### src/rtl/alu_pipe_if.sv
// Handshake and data bundle between the operand issuer, alu_pipe and the result consumer.
// The issuer/consumer side uses the master modport; the ALU uses slave.
interface alu_pipe_if #(
  parameter int DATA_WIDTH = 8
);
  logic                    in_valid;
  logic                    in_ready;
  logic [DATA_WIDTH-1:0]   A;
  logic [DATA_WIDTH-1:0]   B;
  logic [3:0]              op;
  logic                    acc_sel;
  logic                    acc_clr;
  logic                    out_valid;
  logic                    out_ready;
  logic signed [DATA_WIDTH:0] C;
  logic                    zero;
  logic                    neg;
  logic                    ovf;
  logic                    err;

  modport master (
    output in_valid, A, B, op, acc_sel, acc_clr, out_ready,
    input  in_ready, out_valid, C, zero, neg, ovf, err
  );

  modport slave (
    input  in_valid, A, B, op, acc_sel, acc_clr, out_ready,
    output in_ready, out_valid, C, zero, neg, ovf, err
  );
endinterface

### src/rtl/alu_pipe.sv
// Two-stage valid/ready pipelined signed ALU with accumulator operand, HOLD and flags.
// Define ALU_SAT_EN to clamp overflowing arithmetic results instead of wrapping.
module alu_pipe #(
  parameter int DATA_WIDTH = 8
) (
  input  logic     clk,
  input  logic     rst,
  alu_pipe_if.slave bus
);
  localparam int W = DATA_WIDTH + 1;

  localparam logic [3:0] OP_ADD  = 4'd0;
  localparam logic [3:0] OP_SUB  = 4'd1;
  localparam logic [3:0] OP_AND  = 4'd2;
  localparam logic [3:0] OP_OR   = 4'd3;
  localparam logic [3:0] OP_XOR  = 4'd4;
  localparam logic [3:0] OP_XNOR = 4'd5;
  localparam logic [3:0] OP_NAND = 4'd6;
  localparam logic [3:0] OP_DEC  = 4'd7;
  localparam logic [3:0] OP_BP2  = 4'd8;
  localparam logic [3:0] OP_PASS = 4'd9;
  localparam logic [3:0] OP_SHL  = 4'd10;
  localparam logic [3:0] OP_SAR  = 4'd11;
  localparam logic [3:0] OP_HOLD = 4'd15;

  logic                  r_s1_valid;
  logic [DATA_WIDTH-1:0] r_s1_a;
  logic [DATA_WIDTH-1:0] r_s1_b;
  logic [3:0]            r_s1_op;
  logic                  r_s1_acc_sel;

  logic                  r_out_valid;
  logic [W-1:0]          r_c;
  logic                  r_zero;
  logic                  r_neg;
  logic                  r_ovf;
  logic                  r_err;

  logic [W-1:0]          r_acc;
  logic [W-1:0]          r_hold_c;
  logic                  r_hold_ovf;

  logic                  w_s1_adv;
  logic                  w_in_fire;
  logic                  w_s2_load;
  logic                  w_acc_load;
  logic [W-1:0]          w_a;
  logic [W-1:0]          w_b;
  logic [W:0]            w_wide;
  logic                  w_arith;
  logic [W-1:0]          w_c;
  logic                  w_ovf;
  logic                  w_err;

  // S2 may take a new beat whenever it is empty or its beat leaves this cycle.
  assign w_s1_adv   = !r_out_valid || bus.out_ready;
  assign bus.in_ready = !rst && (!r_s1_valid || w_s1_adv);
  assign w_in_fire  = bus.in_valid && bus.in_ready;
  assign w_s2_load  = r_s1_valid && w_s1_adv;
  assign w_acc_load = w_s2_load && (r_s1_op < 4'd12);

  always_comb begin
    // NOTE: every always_comb output gets a default first so no path can infer a latch.
    w_a     = r_s1_acc_sel ? r_acc : {r_s1_a[DATA_WIDTH-1], r_s1_a};
    w_b     = {r_s1_b[DATA_WIDTH-1], r_s1_b};
    w_wide  = '0;
    w_arith = 1'b0;
    w_c     = '0;
    w_ovf   = 1'b0;
    w_err   = 1'b0;
    // Arithmetic ops are evaluated one bit wider so overflow is a sign-bit disagreement.
    case (r_s1_op)
      OP_ADD:  begin w_wide = {w_a[W-1], w_a} + {w_b[W-1], w_b}; w_arith = 1'b1; end
      OP_SUB:  begin w_wide = {w_a[W-1], w_a} - {w_b[W-1], w_b}; w_arith = 1'b1; end
      OP_DEC:  begin w_wide = {w_a[W-1], w_a} - (W+1)'(1);        w_arith = 1'b1; end
      OP_BP2:  begin w_wide = {w_b[W-1], w_b} + (W+1)'(2);        w_arith = 1'b1; end
      OP_SHL:  begin w_wide = {w_a, 1'b0};                        w_arith = 1'b1; end
      OP_AND:  w_c = w_a & w_b;
      OP_OR:   w_c = w_a | w_b;
      OP_XOR:  w_c = w_a ^ w_b;
      OP_XNOR: w_c = ~(w_a ^ w_b);
      OP_NAND: w_c = ~(w_a & w_b);
      OP_PASS: w_c = w_a;
      OP_SAR:  w_c = {w_a[W-1], w_a[W-1:1]};
      OP_HOLD: begin w_c = r_hold_c; w_ovf = r_hold_ovf; end
      default: w_err = 1'b1;
    endcase
    if (w_arith) begin
      w_ovf = w_wide[W] ^ w_wide[W-1];
      w_c   = w_wide[W-1:0];
`ifdef ALU_SAT_EN
      if (w_ovf) w_c = w_wide[W] ? {1'b1, {DATA_WIDTH{1'b0}}} : {1'b0, {DATA_WIDTH{1'b1}}};
`endif
    end
  end

  always_ff @(posedge clk) begin
    // NOTE: sequential state uses non-blocking assignments so every register samples pre-edge values.
    if (rst) begin
      r_s1_valid  <= 1'b0;
      r_out_valid <= 1'b0;
      r_c         <= '0;
      r_zero      <= 1'b0;
      r_neg       <= 1'b0;
      r_ovf       <= 1'b0;
      r_err       <= 1'b0;
      r_acc       <= '0;
      r_hold_c    <= '0;
      r_hold_ovf  <= 1'b0;
    end else begin
      if (w_in_fire)     r_s1_valid <= 1'b1;
      else if (w_s1_adv) r_s1_valid <= 1'b0;

      if (w_s1_adv) r_out_valid <= r_s1_valid;

      if (w_s2_load) begin
        r_c    <= w_c;
        r_zero <= (w_c == '0);
        r_neg  <= w_c[W-1];
        r_ovf  <= w_ovf;
        r_err  <= w_err;
        if (r_s1_op != OP_HOLD) begin
          r_hold_c   <= w_c;
          r_hold_ovf <= w_ovf;
        end
      end

      // A clear pulse wins over a same-cycle load.
      if (bus.acc_clr)     r_acc <= '0;
      else if (w_acc_load) r_acc <= w_c;
    end
  end

  // NOTE: payload registers carry no reset; r_s1_valid alone says whether their contents matter.
  always_ff @(posedge clk) begin
    if (w_in_fire) begin
      r_s1_a       <= bus.A;
      r_s1_b       <= bus.B;
      r_s1_op      <= bus.op;
      r_s1_acc_sel <= bus.acc_sel;
    end
  end

  assign bus.out_valid = r_out_valid;
  assign bus.C         = r_c;
  assign bus.zero      = r_zero;
  assign bus.neg       = r_neg;
  assign bus.ovf       = r_ovf;
  assign bus.err       = r_err;
endmodule

### src/flat_wrapper.sv
// flat-port wrapper written by rule: the top's interface ports become plain ports
module alu_pipe_flat 
#(
  parameter int DATA_WIDTH = 8
)
  (clk, rst, bus_in_valid, bus_A, bus_B, bus_op, bus_acc_sel, bus_acc_clr, bus_out_ready, bus_in_ready, bus_out_valid, bus_C, bus_zero, bus_neg, bus_ovf, bus_err);
  alu_pipe_if #(.DATA_WIDTH(DATA_WIDTH)) bus_i ();
  input  logic clk;
  input  logic rst;
  input wire logic [$bits(bus_i.in_valid)-1:0] bus_in_valid;
  input wire logic [$bits(bus_i.A)-1:0] bus_A;
  input wire logic [$bits(bus_i.B)-1:0] bus_B;
  input wire logic [$bits(bus_i.op)-1:0] bus_op;
  input wire logic [$bits(bus_i.acc_sel)-1:0] bus_acc_sel;
  input wire logic [$bits(bus_i.acc_clr)-1:0] bus_acc_clr;
  input wire logic [$bits(bus_i.out_ready)-1:0] bus_out_ready;
  output wire logic [$bits(bus_i.in_ready)-1:0] bus_in_ready;
  output wire logic [$bits(bus_i.out_valid)-1:0] bus_out_valid;
  output wire logic [$bits(bus_i.C)-1:0] bus_C;
  output wire logic [$bits(bus_i.zero)-1:0] bus_zero;
  output wire logic [$bits(bus_i.neg)-1:0] bus_neg;
  output wire logic [$bits(bus_i.ovf)-1:0] bus_ovf;
  output wire logic [$bits(bus_i.err)-1:0] bus_err;
  assign bus_i.in_valid = bus_in_valid;
  assign bus_i.A = bus_A;
  assign bus_i.B = bus_B;
  assign bus_i.op = bus_op;
  assign bus_i.acc_sel = bus_acc_sel;
  assign bus_i.acc_clr = bus_acc_clr;
  assign bus_i.out_ready = bus_out_ready;
  assign bus_in_ready = bus_i.in_ready;
  assign bus_out_valid = bus_i.out_valid;
  assign bus_C = bus_i.C;
  assign bus_zero = bus_i.zero;
  assign bus_neg = bus_i.neg;
  assign bus_ovf = bus_i.ovf;
  assign bus_err = bus_i.err;
  alu_pipe #(.DATA_WIDTH(DATA_WIDTH)) u_core (.clk(clk), .rst(rst), .bus(bus_i));
endmodule
### config.mk
export PLATFORM = ihp-sg13g2
export DESIGN_NAME = alu_pipe_flat
export DESIGN_NICKNAME = d
export VERILOG_FILES = /design/src/rtl/alu_pipe_if.sv /design/src/rtl/alu_pipe.sv /design/src/flat_wrapper.sv
export SDC_FILE = /design/constraint.sdc
export NUM_CORES = 1
export LEC_CHECK = 0
export ABC_CLOCK_PERIOD_IN_PS = 3300
export CORE_ASPECT_RATIO = 1.25
export CORE_UTILIZATION = 45
export DETAILED_ROUTE_END_ITERATION = 10
export DONT_BUFFER_PORTS = 1
export GPL_TIMING_DRIVEN = 1
export PLACE_DENSITY = 0.65
export SETUP_SLACK_MARGIN = 0.1
export SLEW_MARGIN = 20
export SYNTH_ARGS = -nofsm -noshare
export SYNTH_HDL_FRONTEND = slang
export SYNTH_SLANG_ARGS = --single-unit
### constraint.sdc
create_clock -name clk -period 3.3 [get_ports clk]
set_input_delay 0.165 -clock clk [delete_from_list [all_inputs] [get_ports clk]]
set_output_delay 0.165 -clock clk [all_outputs]
set_load 0.05 [all_outputs]
==> results of run 1 <==
## final timing paths
path	slack [ps]	startpoint	to
setup / recovery	900	u_core.r_s1_op[1]	u_core.bus.zero
hold / removal	30	rst	u_core.r_hold_c[0]
setup reg to reg	900	u_core.r_s1_op[1]	u_core.bus.zero
hold reg to reg	300	u_core.r_hold_c[3]	u_core.r_hold_c[3]
## stage by stage
stage          power, uW  util [%]  cell area, um^2  hold slack, ps
5_1_grt             2220      49.5             8330            17.5
6_report            2100      49.5             8330            33.1
3_3_place_gp        1710      48.2             8100             227
2_1_floorplan       1570         -             8170             260
4_1_cts             2110      49.5             8330            26.5
3_5_place_dp        1730      48.2             8100             230
## cells in the final DEF, fill, tap and decap left out
master,netlist,layout
a22oi_1,12,12
mux2_2,1,1
dfrbpq_1,54,54
or4_1,5,5
a21oi_2,2,2
a21oi_1,54,54
mux2_1,34,34
nor3_1,19,19
nand3b_1,6,6
buf_1,44,47
nor3_2,1,1
nand4_1,4,4
xor2_1,1,1
inv_1,16,18
nor2b_1,11,11
and4_1,1,1
and2_1,13,13
or2_1,7,7
nand2b_1,13,13
nand2_1,73,73
or3_1,3,3
nor2_1,49,49
nand3_1,20,20
a221oi_1,25,25
buf_8,1,9
nor4_2,2,2
and3_1,5,5
nand2b_2,1,1
a21o_1,8,8
xnor2_1,25,25
tiehi,1,54
o21ai_1,49,49
nor4_1,4,4
## cells by family (layout without fill, tap and decap cells)
logic type	after synthesis	in the layout	share of synthesized area (%)
buffers and inverters	68	74	6.34
muxes	35	35	8.18
other	1	54	0.0932
AOI/OAI and AO/OA	150	150	20.0
DFF	54	54	34.0
and+or+nand+nor	237	237	26.5
xor gates and xnor gates	26	26	4.85
## routing by layer
| layer | GRT usage (%) | vias up | wire (um) |
|---|---|---|---|
| Metal5 | 0 | - | 4 |
| Metal4 | 0.0330 | 2 | 994 |
| Metal3 | 12.7 | 144 | 7340 |
| Metal2 | 22.8 | 1895 | 8790 |
| Metal1 | - | 2112 | - |
## where the power goes
part,internal (uW),switching [uW]
registers,972,66.7
logic,262,430
clock network,203,170
## cell usage after synthesis, drive strengths merged, types with 4 or more instances
cell    count
a21o        8
a21oi      56
a221oi     25
a22oi      12
and2       13
and3        5
buf        52
dfrbpq     54
inv        16
mux2       35
nand2      73
nand2b     14
nand3      20
nand3b      6
nand4       4
nor2       49
nor2b      11
nor3       20
nor4        6
o21ai      49
or2         7
or4         5
xnor2      25
## registers in the layout, indices dropped and copies added (netlist names), 4 cells and up
register and cells:
u_core.r_s1_b 8, u_core.r_acc 9, u_core.r_s1_a 8, u_core.r_hold_c 9
u_core.r_s1_op 4, u_core.bus.C 8
## cell type report
class | instances | share of cell area (%)
Inverter | 16 | 1.05
Timing Repair Buffer | 47 | 4.10
Clock buffer | 9 | 2.55
Multi-Input combinational cell | 448 | 55.7
Tie cell | 54 | 4.71
Sequential cell | 54 | 31.8
Clock inverter | 2 | 0.131
==> metrics.txt, run 1 <==
status completed; Worst Path Arrival between 2000 and 2500 ps; fin crit period ~2400 ps; Avg Cell Area, Syn approximately 14 um^2; # diodes 0; Yosys warnings 1; startpoint types flop; Die Y 182 um; Final setup viols 0; Congestion Overflow GR 0; post-synthesis sequential element count 54; total negative setup slack 0 ps; fin. max-slew vios 0; CP top delay family compound AO/OA/AOI/OAI gates; final worst-path cycle share between 70% and 80%; drt drc 0; DR vias between 4,000 and 5,000; Max clock buf depth 2; clock insertion delay at the later pin of the skew report between 150 and 200 ps; Area Growth Syn to Fin 6.97%; WP buf/inv 2; first-pass GRT wire length about 27,000 um; CP peak stage delay 410 ps; port bufs 0; maximum VDD drop 2630 uV; largest net degree at the start of global routing 30; mapped cell area slightly below 8000 um^2; Min-Delay Path Class input port to flop; FILL cells between 1,000 and 1,500; synthesized instance count around 570; # IOs just over 40; Layout Nets 656; drt via density between 6 and 7; fmax between 0.4 and 0.5 GHz; data required time of the worst path between 3000 and 4000 ps; CTS Buf Count 9; Initial Util a little under half; Setup WS post-layout between 800 and 900 ps; skew final around 6.4 ps; number of post-CTS setup repair buffers 0; Tapcell Cnt 0; dominant cell type by area after synthesis dfrbpq_1; Routed WL 17,100 um; relative slew slack 80.1%; WP depth 12; Yosys cell types 34; Die W about 150 um; RD Place Congestion around 0.48; Seq. cell area around 2600 um^2; Max Cap Viol 0; GR Util All Layers 8.59%; Worst-Margin Slew 499 ps; CTS H-Tree Depth 3; hold path depth 1; post-detail-place hpwl between 10,000 and 15,000 um; Hold Fails Final Rpt 0; Finished Layout Cells 630; Core Area between 15,000 and 20,000 um^2; worst reg-to-reg path cell count 12; Final ANT Viol Nets 0; DRT Pass-1 Iters 4; crit path kind flop to flop; post-synth top area share 34.0%; initial antenna violation count 0; Post-Place Cells 619; RSZ-0062 raised after global routing false; Setup WS pre-CTS about 920 ps; cell row count 38; CP endpoint kind flop; # hold bufs at CTS 0; Resize count post-CTS 0; Crit Path Max Fanout 8; clk sinks 54; Synth area leaders dfrbpq_1 34%, mux2_1 7.9%, nand2_1 6.8%; DIE AREA roughly 28,000 um^2; mean routed wirelength per cell between 20 and 30 um; sequential fraction of the synthesis area 34.0%; clock root cell buf_8; footprint of the multi-input gates 4640 um^2; Clock Pin Slew Worst Setup and Hold Paths approximately 40 ps; share of layout cells above drive strength 1 2.54%; Cell Chain, Critical Path buf_1 > xnor2_1 > buf_1 > and2_1 > a21o_1 > nand2_1 > a221oi_1 > xor2_1 > o21ai_1 > or4_1 > or4_1 > o21ai_1; Synth Flop Type dfrbpq_1; power density over the cells between 200 and 300 nW/um^2; leakage power approximately 0.55 uW; Initial DRC Count ~350; max-fanout violation count 0; Critical-path top delay cell a221oi_1; vias in the first global route between 4,000 and 5,000; TritonCTS clock tree built
(Power assumes the default switching activity.)
==> run 2: changes to the inputs <==
--- a/config.mk
+++ b/config.mk
@@ -5,7 +5,8 @@
 export SDC_FILE = /design/constraint.sdc
 export NUM_CORES = 1
 export LEC_CHECK = 0
-export ABC_CLOCK_PERIOD_IN_PS = 3300
+export ABC_AREA = 1
+export ABC_CLOCK_PERIOD_IN_PS = 2300
 export CORE_ASPECT_RATIO = 1.25
 export CORE_UTILIZATION = 45
 export DETAILED_ROUTE_END_ITERATION = 10
==> constraint.sdc (replaced) <==
create_clock -name clk -period 2.3 [get_ports clk]
set_input_delay 0.115 -clock clk [delete_from_list [all_inputs] [get_ports clk]]
set_output_delay 0.115 -clock clk [all_outputs]
set_load 0.05 [all_outputs]
==> run 2 against run 1 <==
Compared with the run above:
- register-to-register slack worse by 680 ps
- maximum frequency increased by 16%
- first-iteration DRC count is 16% lower
- non-clock buffer count up 36
- global-route usage down 0.25 points
- core utilization rose by 5.6 points
- die area shrank 12%
- synthesized cell count shrank 11%
- critical endpoint unchanged
- largest cell class unchanged
==> metrics.txt, run 2 <==
status completed; vias in the first global route 3,526; most common cell in the synthesized netlist nand2_1; hold path depth 3; CTS H-Tree Depth 3; clock insertion delay at the later pin of the skew report 240 ps; mean routed wirelength per cell approximately 24 um; final worst-path cycle share about nine tenths; Worst-Margin Slew ~690 ps; worst reg-to-reg path cell count 24; initial antenna violation count 0; CP peak stage delay 240 ps; dominant cell type by area after synthesis dfrbpq_1; drt via density slightly above 6; fin crit period between 2000 and 2500 ps; top layer in use Metal5; crit path kind flop to flop; leakage power ~0.43 uW; Seq. cell area ~2700 um^2; WL Metal2 about 7500 um; Min-Delay Path Class input port to flop; biggest regs u_core.r_acc: 9 flops, u_core.r_hold_c: 9 flops; total negative setup slack 0 ps; DR vias approximately 4,000; Post-synth top cells 97 x nand2_1, 71 x a21oi_1, 58 x inv_1; Tapcell Cnt 0; DRT Pass-1 Iters 7; CP endpoint kind flop; Synth area leaders dfrbpq_1 40%, nand2_1 11%, a21oi_1 9.8%; WP buf/inv 3; Layout Nets around 670; Critical-path top delay cell dfrbpq_2; Hold Path Origin bus_out_ready; sequential fraction of the synthesis area around two fifths; skew final approximately 15 ps; Design Power 2360 uW; largest net degree at the start of global routing 15; Initial DRC Count approximately 300; FF-to-FF setup slack roughly 220 ps; fin. max-slew vios 0; RD Place Congestion around 0.48; most used cell along the critical path nand2_2; Metal3 WL 6510 um; synthesized instance count between 500 and 600; post-detail-place hpwl approximately 12,000 um; data required time of the worst path around 2400 ps; crit path from u_core.r_s1_op[0]; footprint of the multi-input gates between 3000 and 4000 um^2; Final setup viols 0; RSZ-0062 raised after global routing true; commonest cells after routing, fill and taps aside 96 x nand2_1, 63 x a21oi_1, 58 x buf_1; DIE AREA 24,400 um^2; Congestion Overflow GR 0; mapped cell area around 6600 um^2; sw frac 27.6%; CP top delay family simple AND/OR/NAND/NOR gates; Clk pwr share between 15 and 20%; combinational cell fraction of total power 24.9%; hold endpoint u_core.bus.out_valid; port bufs 0; Final ANT Viol Nets 0; Initial Util a little under half; # diodes 0; share of layout cells above drive strength 1 about a tenth; Area Growth Syn to Fin 19.0%; Synth Flop Type dfrbpq_1; most common cell after layout, fill and taps aside nand2_1; power density over the cells 301 nW/um^2; Max clock buf depth 2; Psw roughly 650 uW; TritonCTS clock tree built; Worst Path Arrival around 2200 ps; Die Y about 170 um; fmax 0.481 GHz; Clock Pin Slew Worst Setup and Hold Paths ~60 ps; maximum VDD drop about 3300 uV; Core Area about 14,000 um^2; Cell Chain, Critical Path inv_4 > nor2_2 > nand2_2 > inv_4 > nor2_2 > buf_1 > a22oi_1 > xnor2_1 > nand2_2 > nand2_2 > nand2_2 > nand2_2 > nand2_2 > nand2_2 > nand2_2 > nand2_2 > nand2_2 > nand3_1 > nand2_1 > nand2_2 > nand3_1 > nor2_2 > nand2b_2 > a21oi_2; first-pass GRT wire length 23,100 um; post-synthesis sequential element count 54; startpoint types flop; Hold Fails Final Rpt 0; Die W between 100 and 150 um; FILL cells approximately 850; Routed WL about 15,000 um; clk sinks between 50 and 60; Pint 1700 uW; worst r2r src u_core.r_s1_op[0]; relative slew slack 72.6%; Critical R2R Capture u_core.bus.zero; Yosys warnings 1; cell row count 35; Metal4 wire len approximately 1300 um; # IOs 41; Crit Path Max Fanout 7; CTS Buf Count 9; clock root cell buf_4; drt drc 0; GR Util All Layers under 10%; post-synth top area share 40.2%; Avg Cell Area, Syn 13.0 um^2; Flop pwr share around three fifths; Yosys cell types 30; Max Cap Viol 0; max-fanout violation count 0
## run 2: cell types whose count changed after synthesis, sizes merged, moves of 7 or more
cell / before / now
a21oi: 56 / 72
a221oi: 25 / 5
and2: 13 / 2
buf: 52 / 16
inv: 16 / 62
mux2: 35 / 7
nand2: 73 / 111
nor3: 20 / 9
o21ai: 49 / 40
or2: 7 / 0
xnor2: 25 / 12
## run 2: worst max path at each step
stage,cells after the start,slack [ps],endpoint
4_1_cts,25,130,u_core.bus.zero
5_1_grt,22,60,u_core.bus.zero
6_report,24,220,u_core.bus.zero
3_3_place_gp,25,200,u_core.bus.zero
2_1_floorplan,26,370,u_core.bus.zero
3_5_place_dp,25,130,u_core.bus.zero
## run 2: cell families after synthesis
logic type,after synthesis,synth area share (%)
multiplexers,7,1.93
AND/OR/NAND/NOR,220,27.6
buffers and inverters,78,7.71
XOR/XNOR,12,2.64
other,1,0.110
AO/OA/AOI/OAI,136,19.8
flip-flops,54,40.2
## run 2: timing repair
action                     4_1_cts  5_1_grt
hold buffers                    18        4
resized for setup                0       24
hold endpoints to repair        31        4
pin swaps                        1       14
setup endpoints to repair        2        8
setup buffers                    1       34
## run 2: power groups by stage
| stage | clock [uW] | sequential, uW | combinational [uW] |
|---|---|---|---|
| 6_report | 364 | 1410 | 587 |
| 5_1_grt | 409 | 1410 | 649 |
| 4_1_cts | 381 | 1400 | 515 |
| 3_5_place_dp | 0 | 1420 | 490 |
| 3_3_place_gp | 0 | 1420 | 482 |
| 2_1_floorplan | 0 | 1400 | 398 |
## run 2: routing by layer
layer | track usage, % | up-vias
Metal3 | 12.7 | 213
Metal5 | 0 | -
Metal2 | 21.1 | 1786
Metal4 | 0.409 | 6
Metal1 | - | 1947
## run 2: cell type report
class | instances | area share, %
clock buffer | 9 | 1.67
clock inverter | 2 | 0.139
inverter | 62 | 4.63
multi-input combinational | 375 | 44.4
sequential | 54 | 33.9
tie | 54 | 5.00
timing repair buffer | 83 | 10.3
## run 2: worst min-delay path: stages
cell and delay [ps]:
inv_1 30, nand2_1 40, a21oi_1 60
## run 2: per-stage QoR
step           hold slack, ps  instances  util (%)  cell area, um^2  setup WS [ps]
2_1_floorplan             229        561         -             6970            369
4_1_cts                 0.823        599      52.3             7440            133
6_report                 46.5        639      55.1             7840            221
3_5_place_dp              175        569      49.2             6990            125
3_3_place_gp              174        569      49.2             6990            200
5_1_grt                  20.4        639      55.1             7840           55.0
==> run 3: changes to the inputs <==
--- a/config.mk
+++ b/config.mk
@@ -6,13 +6,13 @@
 export NUM_CORES = 1
 export LEC_CHECK = 0
 export ABC_AREA = 1
-export ABC_CLOCK_PERIOD_IN_PS = 2300
+export ABC_CLOCK_PERIOD_IN_PS = 1800
 export CORE_ASPECT_RATIO = 1.25
 export CORE_UTILIZATION = 45
 export DETAILED_ROUTE_END_ITERATION = 10
 export DONT_BUFFER_PORTS = 1
 export GPL_TIMING_DRIVEN = 1
-export PLACE_DENSITY = 0.65
+export PLACE_DENSITY = 0.67
 export SETUP_SLACK_MARGIN = 0.1
 export SLEW_MARGIN = 20
 export SYNTH_ARGS = -nofsm -noshare
==> constraint.sdc (replaced) <==
create_clock -name clk -period 1.8 [get_ports clk]
set_input_delay 0.09 -clock clk [delete_from_list [all_inputs] [get_ports clk]]
set_output_delay 0.09 -clock clk [all_outputs]
set_load 0.05 [all_outputs]
==> run 3 against run 2 <==
Compared with the run above:
- highest routed layer unchanged
- final cell count increased by 15%
- the run now ends with hold timing, setup timing unresolved
- sequential share of layout area decreased by 3.9 points
- power increased by 37%
- non-clock buffer count grew 99
- first-iteration DRC count grew 24%
==> metrics.txt, run 3 (synthesis results as in run 2) <==
fmax just under 0.5 GHz; max-fanout violation count 0; port bufs 0; Clock Pin Slew Worst Setup and Hold Paths approximately 50 ps; Design Power 3220 uW; fin. max-slew vios 0; Layout Nets 764; RSZ-0062 raised after global routing true; post-detail-place hpwl roughly 13,000 um; total negative setup slack -1940 ps; vias in the first global route slightly above 4,000; DR vias roughly 4,200; crit path kind flop to flop; Min-Delay Path Class input port to flop; biggest regs u_core.r_acc: 9 flops, u_core.r_hold_c: 9 flops; CP endpoint kind flop; leakage power approximately 0.38 uW; power density over the cells 364 nW/um^2; Hold Fails Final Rpt 9; Congestion Overflow GR 0; cell row count 35; fin crit period 2030 ps; Finished Layout Cells roughly 740; Max clock buf depth 2; Die W roughly 140 um; failing checks hold timing, setup timing; largest net degree at the start of global routing 17; Tapcell Cnt 0; Final ANT Viol Nets 0; share of layout cells above drive strength 1 between 10% and 20%; Core Area ~14,000 um^2; Crit Path Max Fanout 4; post-layout util roughly 62%; first-pass GRT wire length between 20,000 and 30,000 um; final worst-path cycle share 113%; clock root cell buf_4; clock insertion delay at the later pin of the skew report ~240 ps; skew final about 9.8 ps; drt drc 0; Initial Util 46.3%; mean routed wirelength per cell 21.7 um; # hold bufs at CTS 27; Max Cap Viol 0; CTS Buf Count 9; initial antenna violation count 0; hold slack -95.9 ps; drt via density roughly 5.7; GR Util All Layers between 9 and 10%; DRT Pass-1 Iters 4; Area Growth Syn to Fin 34.5%; Initial DRC Count about 370; # diodes 0; Setup WS post-layout -234 ps; data required time of the worst path about 1900 ps; Post-Place Cells ~680; commonest cells after routing, fill and taps aside 124 x buf_1, 85 x nand2_1, 54 x tiehi; TritonCTS clock tree built; Final setup viols 15; RD Place Congestion between 0.4 and 0.5; startpoint types flop; Worst-Margin Slew 436 ps; maximum VDD drop 7550 uV; status finished with violations; Worst Path Arrival 2150 ps; CTS H-Tree Depth 3; Routed WL about 16,000 um; relative slew slack 82.6%; most common cell after layout, fill and taps aside buf_1; Die Y between 150 and 200 um; clk sinks 54; # IOs 41; DIE AREA 24,400 um^2
run 3: changes by cell type in the layout (fill, tap and decap cells not counted), sizes merged:
cell         delta
dlygate4sd3     +5
buf            +94
run 3: area by class of cell:
class                   count  area, um^2
tie cells                  54         392
clock inverters             2        10.9
repair buffers            182        1650
fillers                   765        5360
multi-input cells         375        3650
flip-flops and latches     54        2650
inverters                  62         370
clock buffers               9         131
run 3: path summary, 6_finish.rpt:
| path | from | end | slack (ps) | cells past startpoint |
|---|---|---|---|---|
| max | u_core.r_s1_acc_sel | u_core.bus.zero | -230 | 18 |
| min | rst | u_core.r_hold_c[3] | -100 | 1 |
| max reg2reg | u_core.r_s1_acc_sel | u_core.bus.zero | -230 | 18 |
| min reg2reg | u_core.r_s1_a[7] | u_core.r_s1_a[7] | 310 | 2 |
run 3: worst max-delay path, cell delays in order, from the launching register on:
cell      delay [ps]
dfrbpq_1         200
buf_2             90
nand2_1           40
inv_1             40
a21oi_1          190
xnor2_1          140
o21ai_1          150
buf_1            100
buf_1             60
buf_1             70
buf_1             70
buf_2             90
a21oi_2           60
o21ai_1           70
nand2_2          100
nor4_1           160
nand3_1          110
nand2b_2         120
a21oi_2           60
run 3: timing repair:
item	in CTS	in global routing
setup buffers	10	9
cloned	0	0
hold endpoints to repair	36	9
endpoints found under the setup margin	19	22
pin swaps	9	20
gates resized for setup	24	44
run 3: through the flow:
| stage | instance area [um^2] | setup slack (ps) | hold WS, ps |
|---|---|---|---|
| 2_1_floorplan | 6970 | -124 | 204 |
| 3_3_place_gp | 7860 | -133 | 150 |
| 3_5_place_dp | 7860 | -215 | 154 |
| 4_1_cts | 8610 | -168 | -100 |
| 5_1_grt | 8860 | -378 | -117 |
| 6_report | 8860 | -234 | -95.9 |
run 3: power breakdown:
group,internal [uW],switching (uW)
Sequential,1720,71.5
Combinational,425,566
Clock,188,257
run 3: metal layers:
layer	wire length, um	vias up	global-route usage (%)
Metal4	1300	4	0.149
Metal5	27	-	0
Metal2	8330	1893	24.0
Metal1	-	2151	-
Metal3	6370	195	13.2
